--- src/rtl/spi_adc_slave.sv ---
// SPI mode-0 responder: streams the latest ADC sample out on MISO and collects the
// master's command word from MOSI, with all SPI pins oversampled on CLK_IN.
//
// state  | meaning
// IDLE   | SS high (or not yet armed); MISO driven low, waiting for SS to fall
// ACTIVE | frame in progress; shift MISO on SCLK fall, capture MOSI on SCLK rise
module spi_adc_slave #(
  parameter int DATA_W      = 12,
  parameter int FRAME_W     = 16,
  parameter int SYNC_STAGES = 2
) (
  input  logic               CLK_IN,
  input  logic               XRES_IN,
  input  logic               SCLK,
  input  logic               SS,
  input  logic               MOSI,
  output logic               MISO,
  input  logic [DATA_W-1:0]  sample_in,
  input  logic               sample_valid,
  output logic [FRAME_W-1:0] cmd_data,
  output logic               cmd_valid,
  output logic               frame_err,
  output logic               busy
);

  localparam int CNT_W = $clog2(FRAME_W + 2);
  localparam logic [CNT_W-1:0] CNT_FULL = CNT_W'(FRAME_W);
  localparam logic [CNT_W-1:0] CNT_SAT  = CNT_W'(FRAME_W + 1);

  typedef enum logic {IDLE, ACTIVE} state_t;

  state_t                  state;
  logic [SYNC_STAGES-1:0]  sclk_q, ss_q, mosi_q;
  logic                    sclk_d, ss_d;
  logic [SYNC_STAGES:0]    fill;
  logic                    armed;
  logic [DATA_W-1:0]       hold;
  logic [FRAME_W-1:0]      tx_sr, rx_sr;
  logic [CNT_W-1:0]        bit_cnt;

  logic sclk_s, ss_s, mosi_s;
  logic sclk_rise, sclk_fall, ss_fall, ss_rise, ready;
  logic [FRAME_W-1:0] snap_word;

  assign sclk_s    = sclk_q[SYNC_STAGES-1];
  assign ss_s      = ss_q[SYNC_STAGES-1];
  assign mosi_s    = mosi_q[SYNC_STAGES-1];
  assign sclk_rise = sclk_s & ~sclk_d;
  assign sclk_fall = ~sclk_s & sclk_d;
  assign ss_fall   = ~ss_s & ss_d;
  assign ss_rise   = ss_s & ~ss_d;
  assign ready     = fill[SYNC_STAGES];
  assign snap_word = FRAME_W'(sample_valid ? sample_in : hold);

  always_ff @(posedge CLK_IN or negedge XRES_IN) begin
    if (!XRES_IN) begin
      sclk_q <= '0;
      ss_q   <= '1;
      mosi_q <= '0;
      sclk_d <= 1'b0;
      ss_d   <= 1'b1;
      fill   <= '0;
      armed  <= 1'b0;
    end else begin
      sclk_q <= {sclk_q[SYNC_STAGES-2:0], SCLK};
      ss_q   <= {ss_q[SYNC_STAGES-2:0], SS};
      mosi_q <= {mosi_q[SYNC_STAGES-2:0], MOSI};
      sclk_d <= sclk_s;
      ss_d   <= ss_s;
      fill   <= {fill[SYNC_STAGES-1:0], 1'b1};
      // A frame already running at reset release is ignored until SS is seen high
      if (ready && ss_s) armed <= 1'b1;
    end
  end

  always_ff @(posedge CLK_IN or negedge XRES_IN) begin
    if (!XRES_IN) hold <= '0;
    else if (sample_valid) hold <= sample_in;
  end

  always_ff @(posedge CLK_IN or negedge XRES_IN) begin
    if (!XRES_IN) begin
      state     <= IDLE;
      tx_sr     <= '0;
      rx_sr     <= '0;
      bit_cnt   <= '0;
      MISO      <= 1'b0;
      cmd_data  <= '0;
      cmd_valid <= 1'b0;
      frame_err <= 1'b0;
      busy      <= 1'b0;
    end else begin
      cmd_valid <= 1'b0;
      frame_err <= 1'b0;
      case (state)
        IDLE: begin
          MISO <= 1'b0;
          busy <= 1'b0;
          if (ss_fall && armed) begin
            tx_sr   <= snap_word;
            rx_sr   <= '0;
            bit_cnt <= '0;
            MISO    <= snap_word[FRAME_W-1];
            busy    <= 1'b1;
            state   <= ACTIVE;
          end
        end
        ACTIVE: begin
          busy <= 1'b1;
          if (ss_rise) begin
            state <= IDLE;
            MISO  <= 1'b0;
            busy  <= 1'b0;
            if (bit_cnt == CNT_FULL) begin
              cmd_data  <= rx_sr;
              cmd_valid <= 1'b1;
            end else begin
              frame_err <= 1'b1;
            end
          end else if (sclk_rise) begin
            rx_sr <= {mosi_s, rx_sr[FRAME_W-1:1]};
            if (bit_cnt != CNT_SAT) bit_cnt <= bit_cnt + 1'b1;
          end else if (sclk_fall) begin
            // zero fill keeps MISO low once the word is exhausted
            tx_sr <= {tx_sr[FRAME_W-2:0], 1'b0};
            MISO  <= tx_sr[FRAME_W-2];
          end
        end
        default: state <= IDLE;
      endcase
    end
  end

endmodule
--- config.mk ---
export PLATFORM = asap7
export DESIGN_NAME = spi_adc_slave
export DESIGN_NICKNAME = d
export VERILOG_FILES = /design/src/rtl/spi_adc_slave.sv
export SDC_FILE = /design/constraint.sdc
export NUM_CORES = 1
export LEC_CHECK = 0
export ABC_CLOCK_PERIOD_IN_PS = 280
export CAP_MARGIN = 20
export CORE_UTILIZATION = 40
export CORNER = TC
export CTS_CLUSTER_SIZE = 16
export DETAILED_ROUTE_END_ITERATION = 10
export DONT_BUFFER_PORTS = 1
export PLACE_DENSITY = 0.68
export SETUP_SLACK_MARGIN = 2.0
export SYNTH_ARGS = -nofsm -noshare
export SYNTH_HDL_FRONTEND = slang
export SYNTH_SLANG_ARGS = --single-unit
--- constraint.sdc ---
# times in ps, capacitances in fF
create_clock -name CLK_IN -period 280 [get_ports CLK_IN]
set_input_delay 56 -clock CLK_IN [delete_from_list [all_inputs] [get_ports CLK_IN]]
set_output_delay 56 -clock CLK_IN [all_outputs]
set_load 1 [all_outputs]
--- asap7_excerpts/config.mk ---
# From asap7/config.mk (excerpt)
# A value set with ?= is a default, which the design's own settings replace.
export DONT_USE_CELLS          = *x1p*_ASAP7* *xp*_ASAP7*
export DONT_USE_CELLS          += SDF* ICG*
export IO_PLACER_H             ?= M4
export IO_PLACER_V             ?= M5
export MIN_ROUTING_LAYER       ?= M2
export MIN_CLK_ROUTING_LAYER   ?= M4
export MAX_ROUTING_LAYER       ?= M7
--- asap7_excerpts/tech.lef ---
# From asap7/lef/asap7_tech_1x_201209.lef (excerpt)
LAYER M2
  TYPE ROUTING ;
  DIRECTION HORIZONTAL ;
  WIDTH 0.018 ;
  PITCH 0.045 0.036 ;
END M2
LAYER M3
  TYPE ROUTING ;
  DIRECTION VERTICAL ;
  PITCH 0.036 ;
  WIDTH 0.018 ;
END M3
LAYER M4
  TYPE ROUTING ;
  DIRECTION HORIZONTAL ;
  PITCH 0.048 ;
  WIDTH 0.024 ;
END M4
LAYER M5
  TYPE ROUTING ;
  DIRECTION VERTICAL ;
  PITCH 0.048 ;
  WIDTH 0.024 ;
END M5
LAYER M6
  TYPE ROUTING ;
  DIRECTION HORIZONTAL ;
  PITCH 0.064 ;
  WIDTH 0.032 ;
END M6
LAYER M7
  TYPE ROUTING ;
  DIRECTION VERTICAL ;
  PITCH 0.064 ;
  WIDTH 0.032 ;
  TYPE ROUTING ;
  DIRECTION VERTICAL ;
END M7
# From asap7/lef/asap7sc7p5t_28_R_1x_220121a.lef (excerpt)
SITE asap7sc7p5t
  CLASS CORE ;
  SIZE 0.054 BY 0.270 ;
END asap7sc7p5t
--- asap7_excerpts/setRC.tcl ---
# From asap7/setRC.tcl (excerpt)
# Resistance in kohm and capacitance in fF, per um of wire. Final timing uses extracted values instead.
set_layer_rc -layer M2 -resistance 4.62311E-02 -capacitance 1.84542E-01
set_layer_rc -layer M3 -resistance 3.63251E-02 -capacitance 1.53955E-01
set_layer_rc -layer M4 -resistance 2.03083E-02 -capacitance 1.89434E-01
set_layer_rc -layer M5 -resistance 1.93005E-02 -capacitance 1.71593E-01
set_layer_rc -layer M6 -resistance 1.18619E-02 -capacitance 1.76146E-01
set_layer_rc -layer M7 -resistance 1.25311E-02 -capacitance 1.47030E-01
set_wire_rc -signal -resistance 3.23151E-02 -capacitance 1.73323E-01
set_wire_rc -clock -resistance 5.13971E-02 -capacitance 1.44549E-01
--- asap7_excerpts/cells.lib ---
/* An excerpt, not the whole library; the values are those that the flow read. Cells: for some kinds
   of gate, the type with the most instances after synthesis of the first run. Some cells of the
   worst setup path after synthesis of the first run are included. Some of that path's arcs have
   their delay table, in full. Of an arc's conditions, only those that set its delay on the path are
   kept. The other tables are samples, cut to their first index points. All files have the units and
   conditions of the first. Other cells, attributes and tables are omitted. */
/* asap7/lib/NLDM/asap7sc7p5t_INVBUF_RVT_TT_nldm_220122.lib.gz */
library (asap7sc7p5t_INVBUF_RVT_TT_nldm_211120) {
  delay_model : table_lookup;
  capacitive_load_unit (1,ff);
  leakage_power_unit : "1pW";
  time_unit : "1ps";
  voltage_unit : "1V";
  nom_temperature : 25;
  nom_voltage : 0.7;
  operating_conditions (PVT_0P7V_25C) {
    process : 1;
    temperature : 25;
    voltage : 0.7;
  }
  lu_table_template (delay_template_7x7_x1) {
    variable_1 : input_net_transition;
    variable_2 : total_output_net_capacitance;
  }
  cell (BUFx3_ASAP7_75t_R) {
    area : 0.08748;
    pin (Y) {
      direction : output;
      function : "A";
      timing () {
        related_pin : "A";
        timing_sense : positive_unate;
        timing_type : combinational;
        cell_fall (delay_template_7x7_x1) {
          index_1 ("5, 10, 20, 40, 80, 160, 320");
          index_2 ("1.44, 2.88, 5.76, 11.52, 23.04, 46.08, 92.16");
          values ( \
            "16.6395, 18.8667, 22.6254, 29.2754, 41.9648, 67.0208, 116.975", \
            "18.3329, 20.5664, 24.3236, 30.9962, 43.6936, 68.7655, 118.733", \
            "22.0225, 24.2364, 27.9728, 34.4761, 47.1618, 72.2073, 122.171", \
            "28.2286, 30.5576, 34.4179, 41.1153, 53.6814, 78.6843, 128.637", \
            "36.802, 39.3076, 43.3931, 50.3196, 63.009, 88.0221, 137.98", \
            "48.5232, 51.374, 55.7983, 62.9923, 75.8811, 100.929, 150.946", \
            "64.3952, 67.6884, 72.6856, 80.5673, 93.6845, 118.575, 168.232" \
          );
        }
      }
    }
    pin (A) {
      direction : input;
      capacitance : 0.62959;
      rise_capacitance : 0.62959;
      fall_capacitance : 0.629566;
    }
  }
  cell (INVx1_ASAP7_75t_R) {
    area : 0.04374;
    leakage_power () {
      value : 51.1588;
    }
    pin (Y) {
      direction : output;
      function : "!A";
    }
    pin (A) {
      direction : input;
      capacitance : 0.619928;
      rise_capacitance : 0.619928;
      fall_capacitance : 0.619647;
    }
  }
  cell (INVx4_ASAP7_75t_R) {
    area : 0.08748;
    pin (Y) {
      direction : output;
      function : "!A";
      timing () {
        related_pin : "A";
        timing_sense : negative_unate;
        timing_type : combinational;
        cell_fall (delay_template_7x7_x1) {
          index_1 ("5, 10, 20, 40, 80, 160, 320");
          index_2 ("2.88, 5.76, 11.52, 23.04, 46.08, 92.16, 184.32");
          values ( \
            "5.77387, 8.1719, 12.8876, 22.3056, 41.0858, 78.6737, 153.832", \
            "7.3937, 9.92727, 14.6436, 24.0479, 42.7903, 80.4096, 155.504", \
            "9.68742, 13.0611, 18.2537, 27.7135, 46.4989, 84.037, 159.265", \
            "12.6876, 17.405, 24.3913, 34.9901, 53.5655, 91.2315, 166.59", \
            "16.5167, 23.0462, 32.7445, 46.9008, 68.0923, 105.41, 180.271", \
            "21.3209, 30.2569, 43.6063, 62.9161, 92.1205, 134.655, 209.699", \
            "26.8802, 39.1896, 57.7266, 84.6504, 124.323, 182.389, 268.219" \
          );
        }
      }
    }
    pin (A) {
      direction : input;
      capacitance : 2.33645;
      rise_capacitance : 2.3361;
      fall_capacitance : 2.33645;
    }
  }
}
/* asap7/lib/NLDM/asap7sc7p5t_OA_RVT_TT_nldm_211120.lib.gz */
library (asap7sc7p5t_OA_RVT_TT_nldm_211120) {
  lu_table_template (delay_template_7x7_x1) {
    variable_1 : input_net_transition;
    variable_2 : total_output_net_capacitance;
  }
  cell (OAI21x1_ASAP7_75t_R) {
    area : 0.11664;
    pin (Y) {
      direction : output;
      function : "(!A1 * !A2) + (!B)";
      timing () {
        related_pin : "B";
        timing_sense : negative_unate;
        timing_type : combinational;
        when : "(!A1 * A2)";
        cell_rise (delay_template_7x7_x1) {
          index_1 ("5, 10, 20, 40, 80, 160, 320");
          index_2 ("0.72, 1.44, 2.88, 5.76, 11.52, 23.04, 46.08");
          values ( \
            "5.88369, 7.38164, 10.3578, 16.1743, 27.6714, 50.6539, 96.2304", \
            "7.60253, 9.22537, 12.1412, 17.976, 29.5605, 52.441, 97.9558", \
            "10.0604, 12.2765, 15.8883, 21.7398, 33.3176, 56.1454, 101.611", \
            "13.3827, 16.5399, 21.5145, 29.0774, 40.9278, 63.4128, 109.339", \
            "17.9001, 22.2885, 29.1687, 39.7426, 55.1024, 79.0053, 123.973", \
            "23.9921, 30.0369, 39.4875, 54.3169, 75.889, 107.361, 154.853", \
            "32.6278, 40.5544, 53.4187, 73.6242, 103.975, 147.918, 211.22" \
          );
        }
      }
    }
    pin (A1) {
      direction : input;
      capacitance : 1.1124;
      rise_capacitance : 1.1124;
      fall_capacitance : 1.09705;
    }
    pin (A2) {
      direction : input;
      capacitance : 0.952497;
      rise_capacitance : 0.952497;
      fall_capacitance : 0.952422;
    }
    pin (B) {
      direction : input;
      capacitance : 1.25069;
      rise_capacitance : 1.24855;
      fall_capacitance : 1.25069;
    }
  }
}
/* asap7/lib/NLDM/asap7sc7p5t_SEQ_RVT_TT_nldm_220123.lib */
library (asap7sc7p5t_SEQ_RVT_TT_nldm_220123) {
  power_lut_template (passive_power_template_7x1) {
    variable_1 : input_transition_time;
  }
  cell (DFFASRHQNx1_ASAP7_75t_R) {
    area : 0.37908;
    leakage_power () {
      value : 288.555;
    }
    pin (QN) {
      direction : output;
      function : "IQN";
    }
    pin (CLK) {
      direction : input;
      capacitance : 0.462899;
      rise_capacitance : 0.462899;
      fall_capacitance : 0.461096;
      internal_power () {
        when : "(!D * !RESETN * !SETN * !QN)";
        rise_power (passive_power_template_7x1) {
          index_1 ("5, 10, 20");
          values ( \
            "0.267014, 0.264108, 0.259228" \
          );
        }
      }
    }
    pin (D) {
      direction : input;
      capacitance : 0.561679;
      rise_capacitance : 0.561679;
      fall_capacitance : 0.558755;
    }
    pin (RESETN) {
      direction : input;
      capacitance : 0.73979;
      rise_capacitance : 0.73979;
      fall_capacitance : 0.737324;
    }
    pin (SETN) {
      direction : input;
      capacitance : 1.07945;
      rise_capacitance : 1.07724;
      fall_capacitance : 1.07945;
    }
    ff (IQN,IQNN) {
      clear : "!SETN";
      clocked_on : "CLK";
      next_state : "!D";
      preset : "!RESETN";
    }
  }
}
/* asap7/lib/NLDM/asap7sc7p5t_SIMPLE_RVT_TT_nldm_211120.lib.gz */
library (asap7sc7p5t_SIMPLE_RVT_TT_nldm_211120) {
  cell (NAND2x1_ASAP7_75t_R) {
    area : 0.08748;
    leakage_power () {
      value : 91.2355;
    }
    pin (Y) {
      direction : output;
      function : "(!A) + (!B)";
    }
    pin (A) {
      direction : input;
      capacitance : 0.990183;
      rise_capacitance : 0.990183;
      fall_capacitance : 0.953971;
    }
    pin (B) {
      direction : input;
      capacitance : 0.990331;
      rise_capacitance : 0.988843;
      fall_capacitance : 0.990331;
    }
  }
}
Yosys cells after proc, flatten, opt, wreduce, memory -nomap -nowiden
Cells that the tools add are included.

Flip-flop bits (word level): 80. Output and inout port bits: 20. Word-level logic and storage cells: 71.

$add $sub $neg: 1. Equality and inequality tests: 10. Multiplexer cells: 28. Bitwise gates (word level): 9. Reduce and logical (&&, ||, !) cells: 7.

Operator list (count): $mux 15 (4); $mux 16 (3); $pmux 16 s2 (1); $pmux 15 s2 (1); $mux 5 (4); $mux 12 (1); $mux 1 (11); $pmux 5 s2 (1); $reduce_and 4->1 (2); $ne 2x1->1 const B (3); $ne 2x2->1 const B (3); $reduce_and 3->1 (2); $add 5x1->5 const B (1); $eq 5x5->1 const B (1); $ne 5x5->1 const B (1); $not 1->1 (5); $and 1x1->1 (4); $pmux 1 s2 (2); $ne 3x1->1 const B (1); $ne 3x2->1 const B (1); $logic_and 1x1->1 (2); $reduce_and 2->1 (1).

Logic depth before layout (Yosys ltp)
Gate-level depths: netlist of the first run.

Depth in word-level cells: 6. Mapped depth: 7.

Worst setup path after synthesis of the first run
Ideal clock, no wire load.

Path kind: register to register. Start point: register ss_q[1]. End point: register rx_sr[13]. Library setup time: 28.6 ps. Arrival time: 232.5 ps. Setup slack: 18.9 ps. Cell stages (with the launch flop): 7. Path buffers: 1. Cells stage by stage: DFFASRHQNx1 INVx4 OR4x1 OA21x2 BUFx3 OR3x1 OAI21x1.

Cells in the longest elaborated chain, start to end: 5. Elaborated cells between the ends (all ways): 7.

Ends and longest elaborated chain: start: declaration (RTL line 33) `logic [SYNC_STAGES-1:0] sclk_q, ss_q, mosi_q;`; start signal: assignment (RTL line 66) `ss_q <= {ss_q[SYNC_STAGES-2:0], SS};`; $not 1->1 (RTL line 50) `assign ss_fall = ~ss_s & ss_d;`; $and 1x1->1 (RTL line 50); $logic_and 1x1->1 (RTL line 99) `if (ss_fall && armed) begin`; $ne 2x2->1 (no line); $reduce_and 3->1 (no line) *; end signal: assignment (RTL line 121) `rx_sr <= {mosi_s, rx_sr[FRAME_W-1:1]};`; end: declaration (RTL line 38) `logic [FRAME_W-1:0] tx_sr, rx_sr;`.

Every way passes the cells marked *; elsewhere a longest branch is shown, timed or not. A chain may end at the register's enable or synchronous reset.

The excerpt's cells in the synthesized netlist of the first run
Cells by type: DFFASRHQNx1 (count 80, area 30.326 um^2); NAND2x1 (count 32, area 2.799 um^2); INVx1 (count 32, area 1.400 um^2); OAI21x1 (count 22, area 2.566 um^2); BUFx3 (count 8, area 0.700 um^2); INVx4 (count 1, area 0.087 um^2); other types (17) (count 128, area 12.262 um^2); total (count 303, area 50.141 um^2).

Cell delays on the worst setup path before layout of the first run
Ideal clock, no wire load.

Path kind: register to register. Clock arrival at the launching flip-flop: 0.0 ps.

Arcs: DFFASRHQNx1 (timing arc CLK to QN, transitions rise to rise, input slew 0.0 ps, load 3.45 fF, arc delay 66.1 ps, output arrival 66.1 ps); INVx4 (timing arc A to Y, transitions rise to fall, input slew 44.0 ps, load 3.69 fF, arc delay 14.5 ps, output arrival 80.5 ps); OR4x1 (timing arc C to Y, transitions fall to fall, input slew 16.0 ps, load 4.27 fF, arc delay 54.2 ps, output arrival 134.8 ps); OA21x2 (timing arc B to Y, transitions fall to fall, input slew 37.7 ps, load 2.37 fF, arc delay 29.7 ps, output arrival 164.4 ps); BUFx3 (timing arc A to Y, transitions fall to fall, input slew 14.5 ps, load 5.83 fF, arc delay 26.0 ps, output arrival 190.5 ps); OR3x1 (timing arc C to Y, transitions fall to fall, input slew 17.7 ps, load 1.25 fF, arc delay 33.3 ps, output arrival 223.8 ps); OAI21x1 (timing arc B to Y, transitions fall to rise, input slew 16.1 ps, load 0.56 fF, arc delay 8.7 ps, output arrival 232.5 ps).

Arrival time: 232.5 ps. Data required time: 251.4 ps. Setup slack: 18.9 ps.

==> summary.md, run 1 <==
| Metric | Value |
|---|---|
| RSZ-0062 raised after global routing | no |
| Yosys synthesis warning count | 1 |
| Mapped cell area | 50.14 µm² |
| CTS root buffer | BUFx4 |
| Fmax | 3.818 GHz |
| Share of cells above drive strength 1 | 21.56% |
| Psw | 224.3 µW |
| Initial Util | 40.72% |
| Core area | 123.1 µm² |
| H-tree depth | 3 |
| Largest net degree at the start of global routing | 81 |
| Internal power | 488.8 µW |
| Sequential fraction of the synthesis area | 60.48% |
| Clock share of power | 33.8% |
| Seq pwr share | 45.6% |
| Setup Crit Path Kind | reg -> out |
| CTS buffer count | 9 |
| Final hold violation count | 0 |
| Via/cell ratio | 5.883 |
| Clock Pin Slew Worst Setup and Hold Paths | 24 ps |
| Final weighted congestion in routability-driven placement | 0.5344 |
| Worst vdd ir | 0.005989 V |
| Nets | 435 |
| Yosys reg bits | 80 |
| CTS tree | built |
| Post-synthesis cell type count | 23 |
| Final clock skew | 3.581 ps |
| PnR worst setup slack | 18.11 ps |
| I/O pins | 38 |
| GRT Resource Usage Total | 5.725% |
| Fin util | 48.91% |
| Skew-Pair Late Insertion Delay | 64 ps |
| Worst setup EP type | output pin |
| Die area | 174.1 µm² |
| Synth top area cells | DFFASRHQNx1 60%, OA21x2 6.3%, NAND2x1 5.6% |
| Post-synthesis async set-or-reset flop share | 100.0% |
| Setup violators final | 0 |
| WL per Instance | 1.494 µm |
| Synthesis-to-layout area growth | 20.12% |
| Pwr dens | 11840 nW/µm² |
| Worst hold path class | in -> async |
| Port bufs | 0 |
| Sink Count | 80 |
| Ant. Diodes | 0 |
| Tcrit/Tclk final | 93.53% |
| Startpoint types | register |
| Initial DRC Count | 80 |
| Router iterations before antenna repair | 4 |
| Status | complete, no violations |
| Max clock buf depth | 2 |
| Switching part of the total | 31.45% |
| Critical path peak fanout | 27 |
| Post-Synthesis Cells | 303 |
| Arrival @ worst endpoint | 206 ps |
| Fin crit period | 261.9 ps |
| Top-count cell post-synth | DFFASRHQNx1 |
| Slew HR | 60.26% |
| Die height | 13.20 µm |
| Leakage | 38.44 nW |
| Drt drc | 0 |
| Dominant synthesized flop cell | DFFASRHQNx1 |
| Final WL | 753 µm |
| Worst-Margin Slew | 127.2 ps |
| Vias in the first global route | 2759 |
| Top post-synthesis cells by count | 80 x DFFASRHQNx1, 32 x INVx1, 32 x NAND2x1 |
| Synth Area per Inst | 0.1655 µm² |
| Setup slack at placement | 26.38 ps |
| Std cell rows | 41 |
| Total gr overflow | 0 |
| Part of the power in combinational logic | 20.6% |
| Detail Route Antenna Nets | 0 |
| Post-synth top area share | 60.48% |
| Chip width | 13.20 µm |
| Largest area contributor in the netlist | DFFASRHQNx1 |
| Final Max Slew Viols | 0 |
| Post-DP HPWL | 495.7 µm |
| Max_cap viols | 0 |
| Post-Route Setup TNS | 0 ps |
| First-pass GRT wire length | 1286 µm |
| Routed vias | 2965 |
| Critical Path RT | 224 ps |
-- logic make-up after synthesis --
| logic type | Yosys count | share of synthesized area, % |
|---|---|---|
| AOI/OAI and AO/OA | 86 | 17.91 |
| buffers and inverters | 51 | 6.106 |
| DFF | 80 | 60.48 |
| other | 1 | 0.08723 |
| and+or+nand+nor | 85 | 15.41 |
-- final timing paths --
check / startpoint / slack (ps) / to / cells past startpoint
setup / recovery: state / 18 / busy / 2
min in group CLK_IN: SS / 7 / ss_q[0] / 2
hold / removal: XRES_IN / 0.5 / cmd_data[7] / 1
hold reg to reg: fill[1] / 43 / fill[2] / 1
setup reg to reg: ss_q[1] / 23 / bit_cnt[2] / 5
max in group asynchronous: XRES_IN / 204 / ss_q[0] / 1
-- sequential cells by signal, summed over array words and instances, names as in the netlist --
name       flops
MISO           1
armed          1
ss_q           2
rx_sr         16
state          1
hold          12
sclk_d         1
tx_sr         15
mosi_q         2
cmd_data      16
fill           3
sclk_q         2
bit_cnt        5
cmd_valid      1
frame_err      1
ss_d           1
-- cells in the final DEF, fill, tap and decap left out, types with 2 or more instances in the layout --
cell	instances
BUFx6f	4
BUFx2	28
OAI21x1	22
NOR2x1	25
DFFASRHQNx1	80
OR3x1	20
OR4x1	4
TIEHIx1	81
BUFx10	2
OAI22x1	2
AND4x1	2
AO21x1	26
BUFx4	9
INVx1	32
BUFx8	4
OA21x2	31
NAND2x1	32
BUFx3	7
-- worst max-delay path, cell delays in order (launching register included) --
cell         delay (ps)
DFFASRHQNx1          68
INVx1                25
BUFx4f               43
-- metrics by stage --
stage / area (µm²) / total power [mW] / cells / hold WS, ps
2_1_floorplan: 53.64 / 0.4505 / 383 / 29.33
3_3_place_gp: 55.74 / 0.4604 / 459 / 38.20
3_5_place_dp: 55.74 / 0.4630 / 459 / 37.71
4_1_cts: 60.20 / 0.7180 / 504 / 4.107
5_1_grt: 60.23 / 0.7419 / 504 / 0.5035
6_report: 60.23 / 0.7132 / 504 / 0.4900
-- layer usage --
layer  wire [µm]  vias up  part of all wire, %  global-route usage, %
M3           376      126                   50                  11.05
M1             -     1135                    -                      -
M6             0        0                    0                      0
M4            59       34                  7.8                  2.237
M7             0        -                    0                      0
M5            35        0                  4.6                  2.858
M2           282     1670                   37                  12.26
-- power by group through the flow --
| stage | Sequential [mW] | Clock [mW] | Combinational [mW] |
|---|---|---|---|
| after global routing | 0.328 | 0.257 | 0.157 |
| after detailed placement | 0.332 | 0 | 0.131 |
| after CTS | 0.325 | 0.246 | 0.147 |
| after global placement | 0.332 | 0 | 0.128 |
| after floorplan | 0.330 | 0 | 0.120 |
| final | 0.325 | 0.241 | 0.147 |
-- repair_timing --
| item | CTS | global route |
|---|---|---|
| hold buffers | 29 | 0 |
| endpoints found under the hold margin | 94 | 0 |
| setup endpoints to repair | 0 | 1 |
| setup buffers | 0 | 0 |
-- final cells by class --
class                           instances  area [µm²]
Tie cell                               81       3.543
Clock inverter                          2      0.3937
Clock buffer                           14       1.852
Inverter                               33       1.487
Timing Repair Buffer                   41       3.528
Sequential cell                        80       30.33
Fill cell                             619       62.91
Multi-Input combinational cell        171       16.71
Tap cell                               82       2.391
Note: power is estimated with default switching activity, not from simulation.
==> inputs of run 2 (changes only) <==
Settings changed: ABC_CLOCK_PERIOD_IN_PS 280 to 290, CORE_UTILIZATION 40 to 25, PLACE_DENSITY 0.68 to 0.52.
Clock period 280 ps to 290 ps, I/O delays scaled along.
==> summary.md, run 2 (synthesis results as in run 1) <==
| Metric | Value |
|---|---|
| Status | complete, no violations |
| Post-DP HPWL | 517.7 µm |
| Vias in the first global route | 2704 |
| Final hold violation count | 0 |
| Critical path peak fanout | 32 |
| Port bufs | 0 |
| Synthesis-to-layout area growth | 19.66% |
| Critical Path RT | 337 ps |
| Setup violators final | 0 |
| Max_cap viols | 0 |
| Max clock buf depth | 2 |
| Family with the most delay on the worst path | buffers and inverters |
| Largest net degree at the start of global routing | 81 |
| Final clock skew | 5.117 ps |
| Setup Crit Path Kind | reg -> reg |
| Sink Count | 80 |
| CP cell instances | INVx1 > BUFx4 > AND5x2 > BUFx6f > OA21x2 |
| Via/cell ratio | 5.660 |
| Fin crit period | 277.2 ps |
| Post-Route Setup TNS | 0 ps |
| Hold Path Cell Cnt | 2 |
| Initial Util | 25.34% |
| Most common cell after layout, fill and taps aside | TIEHIx1 |
| Pwr dens | 11010 nW/µm² |
| GRT Resource Usage Total | 3.922% |
| Std cell rows | 52 |
| Clock Pin Slew Worst Setup and Hold Paths | 25 ps |
| Total gr overflow | 0 |
| Router iterations before antenna repair | 2 |
| Final Max Slew Viols | 0 |
| Total design power | 660.3 µW |
| Nets | 433 |
| Detail Route Antenna Nets | 0 |
| Critical R2R Launch | state |
| Crit. path cell count | 5 |
| Hold Startpoint | SS |
| Arrival @ worst endpoint | 324 ps |
| Die area | 261.2 µm² |
| Setup bufs post-CTS | 0 |
| I/O pins | 38 |
| H-tree depth | 3 |
| Worst-Margin Slew | 165.2 ps |
| Core area | 197.9 µm² |
| R2R cell count | 5 |
| Share of cells above drive strength 1 | 21.19% |
| WHS | 7.370 ps |
| Crit path max-delay cell type | DFFASRHQNx1 |
| RSZ-0062 raised after global routing | no |
| CTS tree | built |
| WL per Instance | 1.529 µm |
| Max incr delay on CP | 69 ps |
| CP bufs+invs | 3 |
| CTS buffer count | 9 |
| Skew-Pair Late Insertion Delay | 65 ps |
| Slew HR | 48.37% |
| Startpoint types | register |
| Drt drc | 0 |
| Critical Path Start | state |
| Final weighted congestion in routability-driven placement | 0.5173 |
| Most frequent cells in the layout | 81 x TIEHIx1, 80 x DFFASRHQNx1, 32 x INVx1, 32 x NAND2x1, 31 x OA21x2 |
| Fmax | 3.607 GHz |
| Final WL | 801 µm |
| Worst vdd ir | 0.002719 V |
| Initial DRC Count | 75 |
| CTS root buffer | BUFx4 |
| Die height | 16.16 µm |
| Ant. Diodes | 0 |
| Top Registers | cmd_data (16), rx_sr (16), tx_sr (15) |
| Routed vias | 2966 |
| Chip width | 16.16 µm |
| Tcrit/Tclk final | 95.60% |
| Worst hold path class | in -> reg |
| Fin util | 30.32% |
| First-pass GRT wire length | 1332 µm |
| Worst setup EP type | register |
| Leakage | 36.98 nW |
| # fillers | 908 |
-- run 2: cell count changes in the layout (fill, tap and decap cells not counted), moves of 2 or more --
| cell | change |
|---|---|
| BUFx8 | -2 |
| BUFx6f | -2 |
| INVx4 | +2 |
| BUFx2 | +2 |
-- run 2: final timing paths --
check / to / slack (ps)
max: cmd_data[7] / 13
min: ss_q[0] / 7
max reg2reg: cmd_data[7] / 13
min reg2reg: fill[2] / 44
max in group asynchronous: ss_q[0] / 185
min in group asynchronous: cmd_data[15] / 9
-- run 2: through the flow --
stage,setup WS [ps],cell area (µm²),cells
after global routing,5.370,60.00,524
after CTS,9.515,59.91,523
final,12.76,60.00,524
after detailed placement,15.98,56.00,478
after floorplan,28.94,53.64,383
after global placement,18.59,56.00,478
-- run 2: repair_timing --
item | 4_1_cts | 5_1_grt
hold buffers | 29 | 1
endpoints found under the setup margin | 0 | 1
endpoints found under the hold margin | 94 | 1
-- run 2: layout make-up --
class | count | area, µm² | share of cell area, %
Clock inverter | 4 | 0.3208 | 0.5346
Tap cell | 104 | 3.033 | 5.055
Multi-Input combinational cell | 171 | 16.71 | 27.85
Inverter | 33 | 1.487 | 2.479
Tie cell | 81 | 3.543 | 5.905
Sequential cell | 80 | 30.33 | 50.55
Timing Repair Buffer | 39 | 3.208 | 5.346
Clock buffer | 12 | 1.371 | 2.284
-- run 2: where the power goes --
part | total, mW | switching [mW] | internal, mW
combinational | 0.141 | 0.0726 | 0.0682
clock | 0.206 | 0.115 | 0.0911
sequential | 0.313 | 0.0326 | 0.281
total | 0.660 | 0.220 | 0.440
-- run 2: layer usage --
layer | vias up | global-route usage [%] | wire length [µm]
M7 | - | 0 | 0
M6 | 0 | 0 | 0
M5 | 0 | 0.7912 | 15
M4 | 25 | 2.256 | 64
M3 | 106 | 7.426 | 391
M2 | 1704 | 8.835 | 330
M1 | 1131 | - | -
==> inputs of run 3 (changes only) <==
Settings changed: CORE_MARGIN set to 1.2.
==> summary.md, run 3 (synthesis results as in run 1) <==
| Metric | Value |
|---|---|
| CTS tree | built |
| Status | complete, no violations |
| Tcrit/Tclk final | 93.47% |
| Final hold violation count | 0 |
| Clock Pin Slew Worst Setup and Hold Paths | 25 ps |
| Arrival @ worst endpoint | 320 ps |
| Psw | 215.4 µW |
| Most common cell after layout, fill and taps aside | TIEHIx1 |
| Fmax | 3.689 GHz |
| M3 usage | 6.981% |
| Post-Route Setup TNS | 0 ps |
| Final clock skew | 3.731 ps |
| Critical Path RT | 339 ps |
| Leakage | 37.38 nW |
| Most frequent cells in the layout | 81 x TIEHIx1, 80 x DFFASRHQNx1, 32 x INVx1, 32 x NAND2x1, 31 x OA21x2 |
| # fillers | 891 |
| Post-DP HPWL | 507.1 µm |
| Core area | 194.1 µm² |
| Setup bufs post-CTS | 0 |
| Port bufs | 0 |
| Max_cap viols | 0 |
| Final Max Slew Viols | 0 |
| Total gr overflow | 0 |
| Internal power | 458.5 µW |
| Setup Crit Path Kind | reg -> reg |
| Final WL | 785 µm |
| Part of the power in combinational logic | 20.0% |
| Max clock buf depth | 2 |
| GRT Resource Usage Total | 3.699% |
| CTS buffer count | 9 |
| Largest net degree at the start of global routing | 81 |
| Worst setup EP type | register |
| Most used routing layer | M2 |
| Share of cells above drive strength 1 | 20.81% |
| Clock share of power | 33.2% |
| Skew-Pair Late Insertion Delay | 64 ps |
| Slew HR | 60.64% |
| Setup violators final | 0 |
| M4 Track Usage GR | 1.920% |
| Std cell rows | 51 |
| Worst-Margin Slew | 125.9 ps |
| Initial Util | 25.84% |
| Final weighted congestion in routability-driven placement | 0.5128 |
| Startpoint types | register |
| Detail Route Antenna Nets | 0 |
| WL per Instance | 1.510 µm |
| H-tree depth | 3 |
| Initial DRC Count | 46 |
| RSZ-0062 raised after global routing | no |
| Register cell area after layout | 30.33 µm² |
| Worst hold path class | in -> async |
| Switching part of the total | 31.96% |
| Seq pwr share | 46.8% |
| First-pass GRT wire length | 1316 µm |
| Nets | 431 |
| I/O pins | 38 |
| WHS | 5.501 ps |
| CTS root buffer | BUFx4 |
| Ant. Diodes | 0 |
| Vias in the first global route | 2767 |
| Drt drc | 0 |
| Multi-input combinational cell area | 16.71 µm² |
| Hold-fix buffers, CTS | 29 |
| Top Registers | cmd_data (16), rx_sr (16), tx_sr (15) |
| Critical path peak fanout | 33 |
| Pwr dens | 11220 nW/µm² |
| Via/cell ratio | 5.692 |
| Die height | 16.56 µm |
| Router iterations before antenna repair | 3 |
| Die area | 274.3 µm² |
| Chip width | 16.56 µm |
| Worst vdd ir | 0.002332 V |
| Routed vias | 2960 |
| Sink Count | 80 |
| Fin crit period | 271.1 ps |
| Synthesis-to-layout area growth | 19.77% |
| M2 Use GR | 7.855% |
[run 3: cell count changes in the layout (fill, tap and decap cells not counted)]
| cell | before | now |
|---|---|---|
| BUFx6f | 2 | 1 |
| INVx4 | 3 | 1 |
| BUFx4 | 10 | 9 |
| BUFx2 | 30 | 28 |
| BUFx10 | 1 | 3 |
| INVx5 | 0 | 1 |
| BUFx8 | 2 | 3 |
[run 3: worst max-delay path, stage by stage (launching register included)]
cell         delay (ps)
DFFASRHQNx1          68
INVx1                18
BUFx3                49
AND5x2               47
BUFx10               31
OA21x2               30
[run 3: path summary, 6_finish.rpt]
| path | startpoint | to | slack (ps) | cells after the start |
|---|---|---|---|---|
| worst max-delay path | state | cmd_data[14] | 19 | 5 |
| worst min-delay path | XRES_IN | hold[8] | 6 | 1 |
| worst max register to register | state | cmd_data[14] | 19 | 5 |
| worst min register to register | mosi_q[0] | mosi_q[1] | 42 | 1 |
| max in group asynchronous | XRES_IN | ss_q[1] | 215 | 1 |
| min in group CLK_IN | SCLK | sclk_q[0] | 9 | 2 |
[run 3: routing by layer]
metal	part of all wire (%)	routed length, µm
M7	0	0
M6	0	0
M5	3.8	30
M4	6.1	48
M3	48	380
M2	41	325
[run 3: cell type report]
type,count,share of cell area [%]
repair buffers,37,5.147
tie cells,81,5.899
flip-flops and latches,80,50.50
inverters,33,2.476
clock buffers,13,2.792
multi-input cells,171,27.82
clock inverters,3,0.4127
well taps,102,4.953
[run 3: power by group through the flow]
stage | Clock [mW] | Combinational, mW | Sequential (mW)
floorplan | 0 | 0.116 | 0.319
global placement | 0 | 0.119 | 0.323
detailed placement | 0 | 0.120 | 0.323
CTS | 0.230 | 0.136 | 0.316
global route | 0.240 | 0.143 | 0.319
finish | 0.223 | 0.135 | 0.316
[run 3: stage by stage]
stage               instance area, µm²  total power, mW  setup slack, ps  cells  util [%]
finish                           60.06           0.6739            18.94    520     30.94
global route                     60.06           0.7020            8.578    520     30.94
CTS                              60.06           0.6819            20.56    520     30.94
detailed placement               55.91           0.4427            27.78    475     28.81
global placement                 55.91           0.4415            26.82    475     28.81
floorplan                        53.64           0.4350            28.94    383         -
